==> src/rtl/led_pkg.sv <==
// rtl/led_pkg.sv - shared constants and helpers for the LED fade stage; LED_GAMMA_EN adds led_gamma
package led_pkg;

   localparam int LED_N     = 8;
   localparam int LED_PWM_W = 4;

   // Brightest level for a given level width; the PWM period is this many cycles.
   function automatic int led_maxl(input int pwm_w);
      return (1 << pwm_w) - 1;
   endfunction

`ifdef LED_GAMMA_EN
   // Square-law brightness curve rounded up, so only level 0 is fully dark.
   // The square of a PWM_W-bit level always fits in 2*PWM_W bits.
   function automatic int led_gamma(input int level, input int maxl);
      return (level * level + maxl - 1) / maxl;
   endfunction
`endif

endpackage

==> src/rtl/led_fade_chan.sv <==
// rtl/led_fade_chan.sv - one LED channel: saturating fade level and PWM compare (LED_GAMMA_EN selects gamma compare)
module led_fade_chan
   import led_pkg::*;
#(
   parameter int PWM_W = LED_PWM_W
) (
   input  logic             clk,
   input  logic             rs,
   input  logic             target,
   input  logic             fade_tick,
   input  logic [PWM_W-1:0] pwm_cnt,
   output logic             pin,
   output logic             at_target
);

   localparam int               MAXL   = led_maxl(PWM_W);
   localparam logic [PWM_W-1:0] MAXL_V = PWM_W'(MAXL);

   logic [PWM_W-1:0] level_q;
   logic [PWM_W-1:0] level_d;
   logic [PWM_W-1:0] cmp_level;
   logic             pin_q;
   logic             pin_d;

   // Step the level one notch toward the target on each fade tick, clamped at both ends.
   always_comb begin
      level_d = level_q;
      if (fade_tick) begin
         if (target && (level_q != MAXL_V)) begin
            level_d = level_q + PWM_W'(1);
         end else if (!target && (level_q != '0)) begin
            level_d = level_q - PWM_W'(1);
         end
      end
   end

   // Brightness value fed to the comparator: raw level, or its gamma-corrected form.
   always_comb begin
`ifdef LED_GAMMA_EN
      cmp_level = PWM_W'(led_gamma(int'(level_q), MAXL));
`else
      cmp_level = level_q;
`endif
   end

   // PWM compare; level 0 never exceeds the counter and MAXL always does.
   always_comb begin
      pin_d = (cmp_level > pwm_cnt);
   end

   // Level and pin registers.
   always_ff @(posedge clk or posedge rs) begin
      if (rs) begin
         level_q <= '0;
         pin_q   <= 1'b0;
      end else begin
         level_q <= level_d;
         pin_q   <= pin_d;
      end
   end

   assign pin       = pin_q;
   assign at_target = target ? (level_q == MAXL_V) : (level_q == '0);

endmodule

==> src/rtl/led_fade_pwm.sv <==
// rtl/led_fade_pwm.sv - PWM fade output stage for the LED pattern (LED_GAMMA_EN selects gamma compare)
module led_fade_pwm
   import led_pkg::*;
#(
   parameter int N        = LED_N,
   parameter int PWM_W    = LED_PWM_W,
   parameter int FADE_DIV = 1024
) (
   input  logic         clk,
   input  logic         rs,
   input  logic [N-1:0] led_in,
   output logic [N-1:0] led_out,
   output logic         busy
);

   localparam int MAXL  = led_maxl(PWM_W);
   localparam int DIV_W = (FADE_DIV > 2) ? $clog2(FADE_DIV) : 1;

   logic [N-1:0]     led_in_q;
   logic [N-1:0]     led_in_d;
   logic [DIV_W-1:0] div_cnt_q;
   logic [DIV_W-1:0] div_cnt_d;
   logic [PWM_W-1:0] pwm_cnt_q;
   logic [PWM_W-1:0] pwm_cnt_d;
   logic             busy_q;
   logic             busy_d;
   logic             fade_tick;
   logic [N-1:0]     at_target;

   assign fade_tick = (div_cnt_q == DIV_W'(FADE_DIV - 1));

   // Next-state for the input register, fade prescaler, free-running PWM counter and busy flag.
   always_comb begin
      led_in_d  = led_in;
      div_cnt_d = fade_tick ? '0 : div_cnt_q + DIV_W'(1);
      pwm_cnt_d = (pwm_cnt_q == PWM_W'(MAXL - 1)) ? '0 : pwm_cnt_q + PWM_W'(1);
      busy_d    = ~(&at_target);
   end

   // Shared control registers.
   always_ff @(posedge clk or posedge rs) begin
      if (rs) begin
         led_in_q  <= '0;
         div_cnt_q <= '0;
         pwm_cnt_q <= '0;
         busy_q    <= 1'b0;
      end else begin
         led_in_q  <= led_in_d;
         div_cnt_q <= div_cnt_d;
         pwm_cnt_q <= pwm_cnt_d;
         busy_q    <= busy_d;
      end
   end

   for (genvar i = 0; i < N; i++) begin : g_chan
      led_fade_chan #(
         .PWM_W(PWM_W)
      ) u_chan (
         .clk      (clk),
         .rs       (rs),
         .target   (led_in_q[i]),
         .fade_tick(fade_tick),
         .pwm_cnt  (pwm_cnt_q),
         .pin      (led_out[i]),
         .at_target(at_target[i])
      );
   end

   assign busy = busy_q;

endmodule

==> config.mk <==
export PLATFORM = asap7
export DESIGN_NAME = led_fade_pwm
export DESIGN_NICKNAME = d
export VERILOG_FILES = /design/src/rtl/led_pkg.sv /design/src/rtl/led_fade_chan.sv /design/src/rtl/led_fade_pwm.sv
export SDC_FILE = /design/constraint.sdc
export NUM_CORES = 1
export LEC_CHECK = 0
export BUFFER_PORTS_ARGS = -buffer_cell BUFx2_ASAP7_75t_R
export CAP_MARGIN = 10
export CORE_MARGIN = 1
export CORE_UTILIZATION = 55
export CORNER = TC
export CTS_CLUSTER_DIAMETER = 30
export CTS_CLUSTER_SIZE = 30
export DETAILED_ROUTE_END_ITERATION = 16
export HOLD_SLACK_MARGIN = 10.0
export PLACE_DENSITY = 0.74
export RECOVER_POWER = 50
export SKIP_CTS_REPAIR_TIMING = 1
export SYNTH_ARGS = -nofsm -noshare
export SYNTH_HDL_FRONTEND = slang
export SYNTH_SLANG_ARGS = --single-unit
==> constraint.sdc <==
# times in ps, capacitances in fF
create_clock -name clk -period 610 [get_ports clk]
set_clock_uncertainty 20 [all_clocks]
set_input_delay 30.5 -clock clk [delete_from_list [all_inputs] [get_ports clk]]
set_output_delay 30.5 -clock clk [all_outputs]
set_load 1 [all_outputs]
==> run metrics, run 1 <==
MaxCap Viol Count 0; first-pass GRT wire length 1.638 mm; Crit path required time 639 ps; synthesized flop and latch total 63; CP max FO 32; # rows 38; starting density of the core 55.92%; worst reg-to-reg path cell count 5; DRC violations left 0; Mapped Area 59.18 um^2; fmax 2.425 GHz; Final Max Tran Viols 0; Mapped Cells 436; sequential fraction of the synthesis area 40.35%; Hold Crit Start led_in[4]; root buffer cell BUFx2; CP Capture Type flop; post-place instance area 61.72 um^2; Core Util, Final 62.88%; RSZ-0062 raised after global routing false; post-route cell area 66.54 um^2; clk sinks 63; reg-to-reg setup timing slack 198 ps; LEAKAGE 51.63 nW; ys async rst share 100.0%; antenna-violating nets left 0; Synth warnings 1; reg2reg start div_cnt_q[0]$_DFF_PP0_; most area-consuming cells after synthesis DFFASRHQNx1 40%, MAJx2 5.3%, BUFx2 5.3%; synthesis-to-finish area growth 12.44%; number of fill cells 534; Nets 530; min Tclk post-route 412.4 ps; TritonCTS buffer count 9; all-layer global routing usage 8.280%; Max stage delay on crit path 123 ps; clk slew on worst S/H paths 34 ps; grt total ovfl 0; Critical Path Slowest Stage Cell NOR3x1; status finished, final reports clean; sink of the worst hold path led_in_q[4]$_DFF_PP0_; Max VDD drop 1386 uV; RePlAce Congestion 0.5418; arrival time at the worst endpoint 441 ps; Synth cell types 35; diodes inserted 0; Setup TNS 0 ps; worst hold path depth 6; total wire length 1.032 mm; Vias/cell 7.145; layout cell share with drive strength beyond 1 29.77%; WP buf/inv 0; CP Cell Sequence OR4x1 > NOR3x1 > AND5x1 > OA21x2 > AO21x2; Port-buffer cells 18; average cell area after synthesis 0.1357 um^2; WL/cell 1.720 um; Reg-to-Reg End g_chan[0].u_chan.cmp_level[2]$_DFFE_PP0P_; vias in the first global route 3686; area of the core 105.8 um^2; P per Cell Area 2830 nW/um^2; clock latency on the worst-skew pair 66 ps; final setup fails 0; num ports 19; leading area contributor after synthesis DFFASRHQNx1; pin count of the biggest net entering global routing 64; Tcrit/Tclk final 67.61%; Hold WC Path Type in -> reg; top cell type's share of synthesized area 40.35%; Post-DP HPWL 643.4 um; die area 153.1 um^2; die height 12.37 um; vias after detailed routing 4287; CTS tree built; Fin. Hold Viols 0; Top FF cell, synth DFFASRHQNx1; H-tree depth 3; Clock Tree Buf Depth 2; Synth top cells by count 63 x DFFASRHQNx1, 51 x INVx1, 43 x BUFx2; measured slew at the worst slew-check pin 287.4 ps; delay-heaviest family, CP simple AND/OR/NAND/NOR gates; Slew headroom 10.19%; TritonRoute pass-1 iters 4; die width 12.37 um; drt initial violations 172; nature of the critical path startpoint flop; top-count cell post-synth DFFASRHQNx1; Crit Path Category reg -> reg
[state kept, by name (all words and copies together), names as in the netlist]
| name | count |
|---|---|
| g_chan.u_chan.cmp_level | 32 |
| div_cnt_q | 10 |
| g_chan.u_chan.pin | 8 |
| led_in_q | 8 |
| pwm_cnt_q | 4 |
| busy | 1 |
[worst min-delay path: stages]
cell and delay, ps:
BUFx2 15, BUFx2 17, BUFx2 17, BUFx2 17, BUFx2 17, BUFx2 17
[layout by cell type (no fill, tap or decap)]
cell type / instances
OR3x2: 1
NOR2x1: 35
NOR3x1: 1
AND2x2: 10
XOR2x2: 6
AO22x2: 1
AO21x1: 18
NAND3x1: 1
AO21x2: 1
AOI21x1: 4
BUFx2: 69
OAI22x1: 7
OR2x2: 5
NAND2x1: 5
INVx2: 1
OA21x2: 22
OAI21x1: 11
AND4x1: 22
OR5x1: 4
AOI22x1: 1
OR3x1: 24
AOI211x1: 2
AO32x1: 15
AND5x1: 15
MAJx2: 24
BUFx10: 5
INVx1: 50
OR4x1: 13
AO221x1: 2
DFFASRHQNx1: 63
TIEHIx1: 63
BUFx8: 1
OA211x2: 1
AND3x1: 12
XNOR2x2: 9
[power by group]
group          internal (mW)  leakage, nW  switching (mW)
logic                0.00627         39.7         0.00890
registers             0.0730         9.51         0.00202
clock network         0.0543         2.39          0.0438
[layer usage]
metal	up-vias	share of wire, %	wire length, um	GRT usage, %
M1	1635	-	-	-
M2	2405	36	372	18.22
M3	225	54	554	17.12
M4	22	8.1	84	3.105
M5	0	2.0	21	2.096
M6	0	0	0	0
M7	-	0	0	0
[layout make-up]
class / instances / area [um^2] / share of cell area (%)
inverters: 51 / 2.245 / 3.374
well taps: 76 / 2.216 / 3.330
tie cells: 63 / 2.756 / 4.141
repair buffers: 60 / 4.374 / 6.573
clock buffers: 15 / 1.852 / 2.783
multi-input cells: 272 / 29.22 / 43.91
flip-flops and latches: 63 / 23.88 / 35.89
[how the worst max path moves through the flow]
stage / from / end / cells after the start
after floorplan: div_cnt_q[0]$_DFF_PP0_ / g_chan[2].u_chan.cmp_level[3]$_DFFE_PP0P_ / 7
after global placement: div_cnt_q[0]$_DFF_PP0_ / g_chan[0].u_chan.cmp_level[2]$_DFFE_PP0P_ / 5
after detailed placement: div_cnt_q[0]$_DFF_PP0_ / g_chan[4].u_chan.cmp_level[2]$_DFFE_PP0P_ / 5
after CTS: div_cnt_q[0]$_DFF_PP0_ / g_chan[0].u_chan.cmp_level[2]$_DFFE_PP0P_ / 5
after global routing: div_cnt_q[0]$_DFF_PP0_ / g_chan[4].u_chan.cmp_level[2]$_DFFE_PP0P_ / 5
final: div_cnt_q[0]$_DFF_PP0_ / g_chan[0].u_chan.cmp_level[2]$_DFFE_PP0P_ / 5
[cells by family after synthesis]
logic type	count (synthesis)	share of synthesized area (%)
compound gates	85	16.04
xor+xnor	15	4.065
fa+ha+maj	24	5.322
buf+inv	100	10.20
flops	63	40.35
other cells	1	0.07391
simple gates	148	23.95
[per-stage QoR]
stage	instances	setup slack [ps]	hold slack (ps)	power, mW
after floorplan	498	289.5	0.1239	0.08655
after global placement	544	215.3	15.89	0.08811
after detailed placement	544	206.1	15.97	0.08820
after CTS	559	201.7	-64.00	0.1846
after global routing	600	187.1	18.35	0.1944
final	600	197.6	24.24	0.1883
No activity file was read; power rests on OpenSTA's default activity.
==> run 2: changes to the inputs <==
ABC_AREA = 1   (was default)
PLACE_DENSITY = 0.77   (was 0.74)
clock period = 370 ps   (was 610 ps; I/O delays follow)
==> run 2 against run 1 <==
Via count decreased by 3.7%. Worst setup slack got worse by 160 ps. Maximum frequency increased by 24%. Flip-flop and latch count unchanged. Cell area increased by 15%. Count of clock-buffer cells in the layout decreased by 3. Cell count increased by 13%.
==> run metrics, run 2 <==
status finished, final reports clean; top cell type's share of synthesized area 35.26% (-5.1 points); pin count of the biggest net entering global routing 40 (-38%); CP Cell Sequence NOR3x2 > NAND3x2 > NOR2x2 > NAND3x2 > BUFx6f > NOR2x1 > XOR2x2; xor-xnor portion of the synthesized cell area 11.36% (+7.3 points); min Tclk post-route 333.5 ps (-78.94 ps); P per Cell Area 4118 nW/um^2 (+46%); # rows 40 (+5.3%); clock latency on the worst-skew pair 64 ps (-3 ps); synthesis-to-finish area growth 12.74%; Final Max Tran Viols 0 (unchanged); LEAKAGE 58.35 nW (+13%); Nets 603 (+14%); clk sinks 63 (unchanged); WP buf/inv 1 (+1); H-tree depth 3 (unchanged); root buffer cell BUFx4; Synth warnings 1 (unchanged); nature of the critical path startpoint flop; post-route cell area 76.37 um^2 (+15%); die width 13.10 um (+5.9%); ys async rst share 100.0% (unchanged); clk slew on worst S/H paths 22 ps (-12 ps); Top cell by count, worst path NAND3x2; synthesized flop and latch total 63 (unchanged); Vias/cell 6.088 (-15%); placed insts 618 (+14%); Compound-Gate Fraction of Synth Area 14.72% (-1.3 points); Tcrit/Tclk final 90.13% (+23 points); Clock Tree Buf Depth 2 (unchanged); max FFs per register 32 (unchanged); diodes inserted 0 (unchanged); Slew headroom 23.74% (+14 points); Mapped Area 67.74 um^2 (+14%); starting density of the core 56.66% (+0.73 points); most area-consuming cells after synthesis DFFASRHQNx1 35%, XOR2x2 10%, NOR2x1 6.5%; Hold WC Path Type in -> reg; leading area contributor after synthesis DFFASRHQNx1; WL/cell 1.528 um (-11%); Critical Path Slowest Stage Cell DFFASRHQNx1; Fin. Hold Viols 0 (unchanged); Core Util, Final 63.88% (+1.0 points); Setup TNS 0 ps (unchanged); total wire length 1.036 mm (+0.39%); Crit path required time 395 ps (-243 ps); MaxCap Viol Count 0 (unchanged); commonest non-fill, non-tap cells in the layout 77 x INVx1, 64 x BUFx2, 63 x DFFASRHQNx1, 63 x TIEHIx1, 50 x NOR2x1; Post-DP HPWL 766.7 um (+19%); vias in the first global route 3931 (+6.6%); top-count cell post-synth INVx1; RePlAce Congestion 0.5354 (-1.2%); arrival time at the worst endpoint 359 ps (-82 ps); RSZ-0062 raised after global routing false; all-layer global routing usage 7.981% (-0.30 points); CP max FO 32 (unchanged); most common cell after layout, fill and taps aside INVx1; final setup fails 0 (unchanged); DRC violations left 0 (unchanged); TritonCTS buffer count 9 (unchanged); die height 13.10 um (+5.9%); Max VDD drop 3204 uV (+130%); grt total ovfl 0 (unchanged); drt initial violations 59 (-66%); delay-heaviest family, CP simple AND/OR/NAND/NOR gates; average cell area after synthesis 0.1400 um^2 (+3.1%); Mapped Cells 484 (+11%); measured slew at the worst slew-check pin 244.0 ps (-43.34 ps); Synth top cells by count 77 x INVx1, 63 x DFFASRHQNx1, 50 x NOR2x1; antenna-violating nets left 0 (unchanged); Finished Layout Cells 678 (+13%); sequential fraction of the synthesis area 35.26% (-5.1 points); Crit Path Category reg -> reg; fmax 2.999 GHz (+24%); TritonRoute pass-1 iters 4 (unchanged); post-synthesis adder-cell area fraction 5.424% (+0.10 points); Max stage delay on crit path 82 ps (-41 ps); Top FF cell, synth DFFASRHQNx1; Port-buffer cells 18 (unchanged); die area 171.5 um^2 (+12%); area of the core 119.6 um^2 (+13%); vias after detailed routing 4128 (-3.7%); simple-gate share of the synthesized area 23.07% (-0.87 points); CTS tree built; post-place instance area 71.54 um^2 (+16%); CP Capture Type flop; layout cell share with drive strength beyond 1 33.61% (+3.8 points); Synth cell types 28 (-20%); reg-to-reg setup timing slack 37 ps (-161 ps); num ports 19 (unchanged); largest family of logic cells by synthesized area simple AND/OR/NAND/NOR gates; first-pass GRT wire length 1.724 mm (+5.3%)
==> run 2: cell types whose count changed in the layout (fill, tap and decap cells not counted), moves of 18 or more <==
| cell | before | now |
|---|---|---|
| AOI21x1 | 4 | 36 |
| INVx1 | 50 | 77 |
| NAND2x1 | 5 | 28 |
| OAI21x1 | 11 | 29 |
| OR3x1 | 24 | 0 |
| XOR2x2 | 6 | 44 |
==> run 2: routing by layer <==
metal | up-vias | wire length (um) | GRT usage, %
M3 | 142 | 589 | 17.98
M7 | - | 0 | 0
M6 | 0 | 0 | 0
M2 | 2292 | 360 | 15.57
M4 | 29 | 62 | 2.985
M1 | 1665 | - | -
M5 | 0 | 24 | 2.250
==> run 2: final timing paths <==
check	from	end	depth (start not counted)
max	div_cnt_q[1]$_DFF_PP0_	g_chan[7].u_chan.cmp_level[0]$_DFFE_PP0P_	7
min	led_in[3]	led_in_q[3]$_DFF_PP0_	6
max reg2reg	div_cnt_q[1]$_DFF_PP0_	g_chan[7].u_chan.cmp_level[0]$_DFFE_PP0P_	7
min reg2reg	div_cnt_q[0]$_DFF_PP0_	div_cnt_q[0]$_DFF_PP0_	0
max in group asynchronous	rs	led_in_q[7]$_DFF_PP0_	6
min in group asynchronous	rs	busy$_DFF_PP0_	5
==> run 2: report_power, final <==
part	total, mW	internal (mW)	switching (mW)	leakage (nW)
registers	0.123	0.121	0.00168	9.51
logic	0.0444	0.0183	0.0260	46.8
clock network	0.148	0.0714	0.0761	2.07
total	0.314	0.211	0.104	58.4
==> run 2: metrics by stage <==
stage / setup slack, ps / hold WS [ps] / total power [mW]
2_1_floorplan: 79.10 / -11.88 / 0.1605
3_3_place_gp: 53.87 / 3.941 / 0.1626
3_5_place_dp: 42.22 / 3.975 / 0.1630
4_1_cts: 40.51 / -68.96 / 0.3098
5_1_grt: 28.28 / 13.52 / 0.3266
6_report: 36.53 / 17.05 / 0.3145
==> run 2: final cells by class <==
cell class | instances | area [um^2]
tie cells | 63 | 2.756
multi-input cells | 307 | 36.97
repair buffers | 69 | 5.176
inverters | 80 | 3.543
clock buffers | 12 | 1.371
well taps | 80 | 2.333
clock inverters | 4 | 0.3353
fillers | 610 | 43.19
flip-flops and latches | 63 | 23.88
==> run 2: worst min-delay path: cells and delay by family <==
family   cells  cell delay, ps
buf+inv      6              99
==> run 2: kinds of logic (layout without fill, tap and decap cells) <==
group / count (synthesis) / in the layout
AO/OA/AOI/OAI: 90 / 90
XOR/XNOR: 48 / 48
adder cells (fa/ha/maj): 28 / 28
buffers and inverters: 113 / 165
flip-flops: 63 / 63
other: 1 / 63
AND/OR/NAND/NOR: 141 / 141
==> run 3: changes to the inputs <==
ABC_AREA = default   (was 1)
==> run 3 against run 2 <==
Via count grew 5.2%. Critical endpoint is now g_chan[4].u_chan.cmp_level[2]$_DFFE_PP0P_. Register-to-register slack lost 4 ps. Die area shrank 11%. First-iteration DRC count grew to 3.2 times the previous value. Cell area shrank 12%. Count of clock-buffer cells in the layout grew 2. Hold slack lost 1.9 ps. Maximum frequency shrank 1.1%.
==> run metrics, run 3 (synthesis results as in run 1) <==
total wire length 1.048 mm (+1.2%); diodes inserted 0 (unchanged); Hold WC Path Type in -> reg; num ports 19 (unchanged); number of fill cells 565 (-7.4%); Max VDD drop 1976 uV (-38%); max FFs per register 32 (unchanged); CP Capture Type flop; area of the core 105.8 um^2 (-11%); TritonCTS buffer count 9 (unchanged); Fin. Hold Viols 0 (unchanged); die height 12.37 um (-5.5%); # rows 38 (-5.0%); Port-buffer cells 18 (unchanged); all-layer global routing usage 8.589% (+0.61 points); Max stage delay on crit path 82 ps (about the same); pin count of the biggest net entering global routing 35 (-13%); clk slew on worst S/H paths 32 ps (+9 ps); Place WS 40.50 ps (-1.720 ps); WL/cell 1.704 um (+12%); sw power 90.22 uW (-13%); Nets 545 (-9.6%); clock latency on the worst-skew pair 64 ps (about the same); layout cell share with drive strength beyond 1 31.54% (-2.1 points); Slew headroom 53.41% (+30 points); drt initial violations 186 (+220%); status finished, final reports clean; antenna-violating nets left 0 (unchanged); delay-heaviest family, CP simple AND/OR/NAND/NOR gates; RePlAce Congestion 0.5410 (+1.0%); Final Max Tran Viols 0 (unchanged); commonest non-fill, non-tap cells in the layout 79 x BUFx2, 63 x DFFASRHQNx1, 63 x TIEHIx1; Clock Tree Buf Depth 2 (unchanged); arrival time at the worst endpoint 363 ps (+4 ps); Vias/cell 7.062 (+16%); CTS tree built; PnR worst setup slack 32.94 ps (-3.596 ps); Setup TNS 0 ps (unchanged); TritonRoute pass-1 iters 4 (unchanged); die area 153.1 um^2 (-11%); Clk pwr share 49.1% (+2.2 points); vias in the first global route 3790 (-3.6%); LEAKAGE 53.26 nW (-8.7%); Sequential Power Share 41.9% (+2.9 points); min Tclk post-route 337.1 ps (+3.596 ps); starting density of the core 55.92% (-0.73 points); root buffer cell BUFx2; RSZ-0062 raised after global routing false; Crit path required time 396 ps (about the same); WP buf/inv 2 (+1); CP Cell Sequence OR4x1 > BUFx3 > NOR3x1 > BUFx6f > AND5x1 > OA21x2 > OR3x1; first-pass GRT wire length 1.727 mm (+0.17%); CP max FO 32 (unchanged); synthesis-to-finish area growth 14.12%; measured slew at the worst slew-check pin 149.1 ps (-94.97 ps); Post-DP HPWL 682.6 um (-11%); Crit Path Category reg -> reg; nature of the critical path startpoint flop; clk sinks 63 (unchanged); Tcrit/Tclk final 91.10% (+0.97 points); combinational power share 8.9% (-5.2 points); DRC violations left 0 (unchanged); Hold Slack 15.11 ps (-1.938 ps); grt total ovfl 0 (unchanged); switch share 30.57% (-2.4 points); most common cell after layout, fill and taps aside BUFx2; H-tree depth 3 (unchanged); final setup fails 0 (unchanged); MaxCap Viol Count 0 (unchanged); Finished Layout Cells 615 (-9.3%); die width 12.37 um (-5.5%); fmax 2.967 GHz (-1.1%); Critical Path Slowest Stage Cell DFFASRHQNx1; P per Cell Area 4370 nW/um^2 (+6.1%); vias after detailed routing 4343 (+5.2%); internal cell power 204.8 uW (-2.8%); placed insts 550 (-11%)
run 3: final cells by class:
| class | count | area [um^2] | area share, % |
|---|---|---|---|
| tie cells | 63 | 2.756 | 4.080 |
| well taps | 76 | 2.216 | 3.282 |
| multi-input cells | 272 | 29.22 | 43.26 |
| flip-flops and latches | 63 | 23.88 | 35.36 |
| clock buffers | 14 | 1.545 | 2.288 |
| repair buffers | 75 | 5.613 | 8.312 |
| inverters | 51 | 2.231 | 3.303 |
| clock inverters | 1 | 0.07290 | 0.1079 |
run 3: power by group through the flow:
stage | Sequential, mW | Clock, mW | Combinational, mW
floorplan | 0.125 | 0 | 0.0172
global route | 0.124 | 0.154 | 0.0281
finish | 0.124 | 0.145 | 0.0264
detailed placement | 0.128 | 0 | 0.0178
global placement | 0.128 | 0 | 0.0176
CTS | 0.124 | 0.146 | 0.0178
run 3: layer usage:
metal | global-route usage, % | wire length (um)
M7 | 0 | 0
M6 | 0 | 0
M5 | 2.341 | 19
M4 | 2.421 | 108
M3 | 17.28 | 547
M2 | 20.10 | 372
run 3: path summary, 6_finish.rpt:
kind | from | cells past startpoint | slack (ps) | end
worst max-delay path | div_cnt_q[0]$_DFF_PP0_ | 7 | 33 | g_chan[4].u_chan.cmp_level[2]$_DFFE_PP0P_
worst min-delay path | led_in[2] | 6 | 15 | led_in_q[2]$_DFF_PP0_
worst max register to register | div_cnt_q[0]$_DFF_PP0_ | 7 | 33 | g_chan[4].u_chan.cmp_level[2]$_DFFE_PP0P_
worst min register to register | div_cnt_q[0]$_DFF_PP0_ | 0 | 40 | div_cnt_q[0]$_DFF_PP0_
max in group asynchronous | rs | 7 | 242 | g_chan[0].u_chan.cmp_level[1]$_DFFE_PP0P_
min in group asynchronous | rs | 7 | 42 | g_chan[5].u_chan.pin$_DFF_PP0_
run 3: stage by stage:
step	utilization [%]	total power, mW	area, um^2
CTS	60.46	0.2876	63.98
detailed placement	58.93	0.1456	62.36
floorplan	-	0.1427	61.89
global placement	58.93	0.1453	62.36
global route	63.82	0.3054	67.53
finish	63.82	0.2951	67.53
run 3: worst min-delay path, stage by stage:
cell and delay, ps:
BUFx2 15, BUFx2 17, BUFx2 17, BUFx2 17, BUFx2 17, BUFx2 17
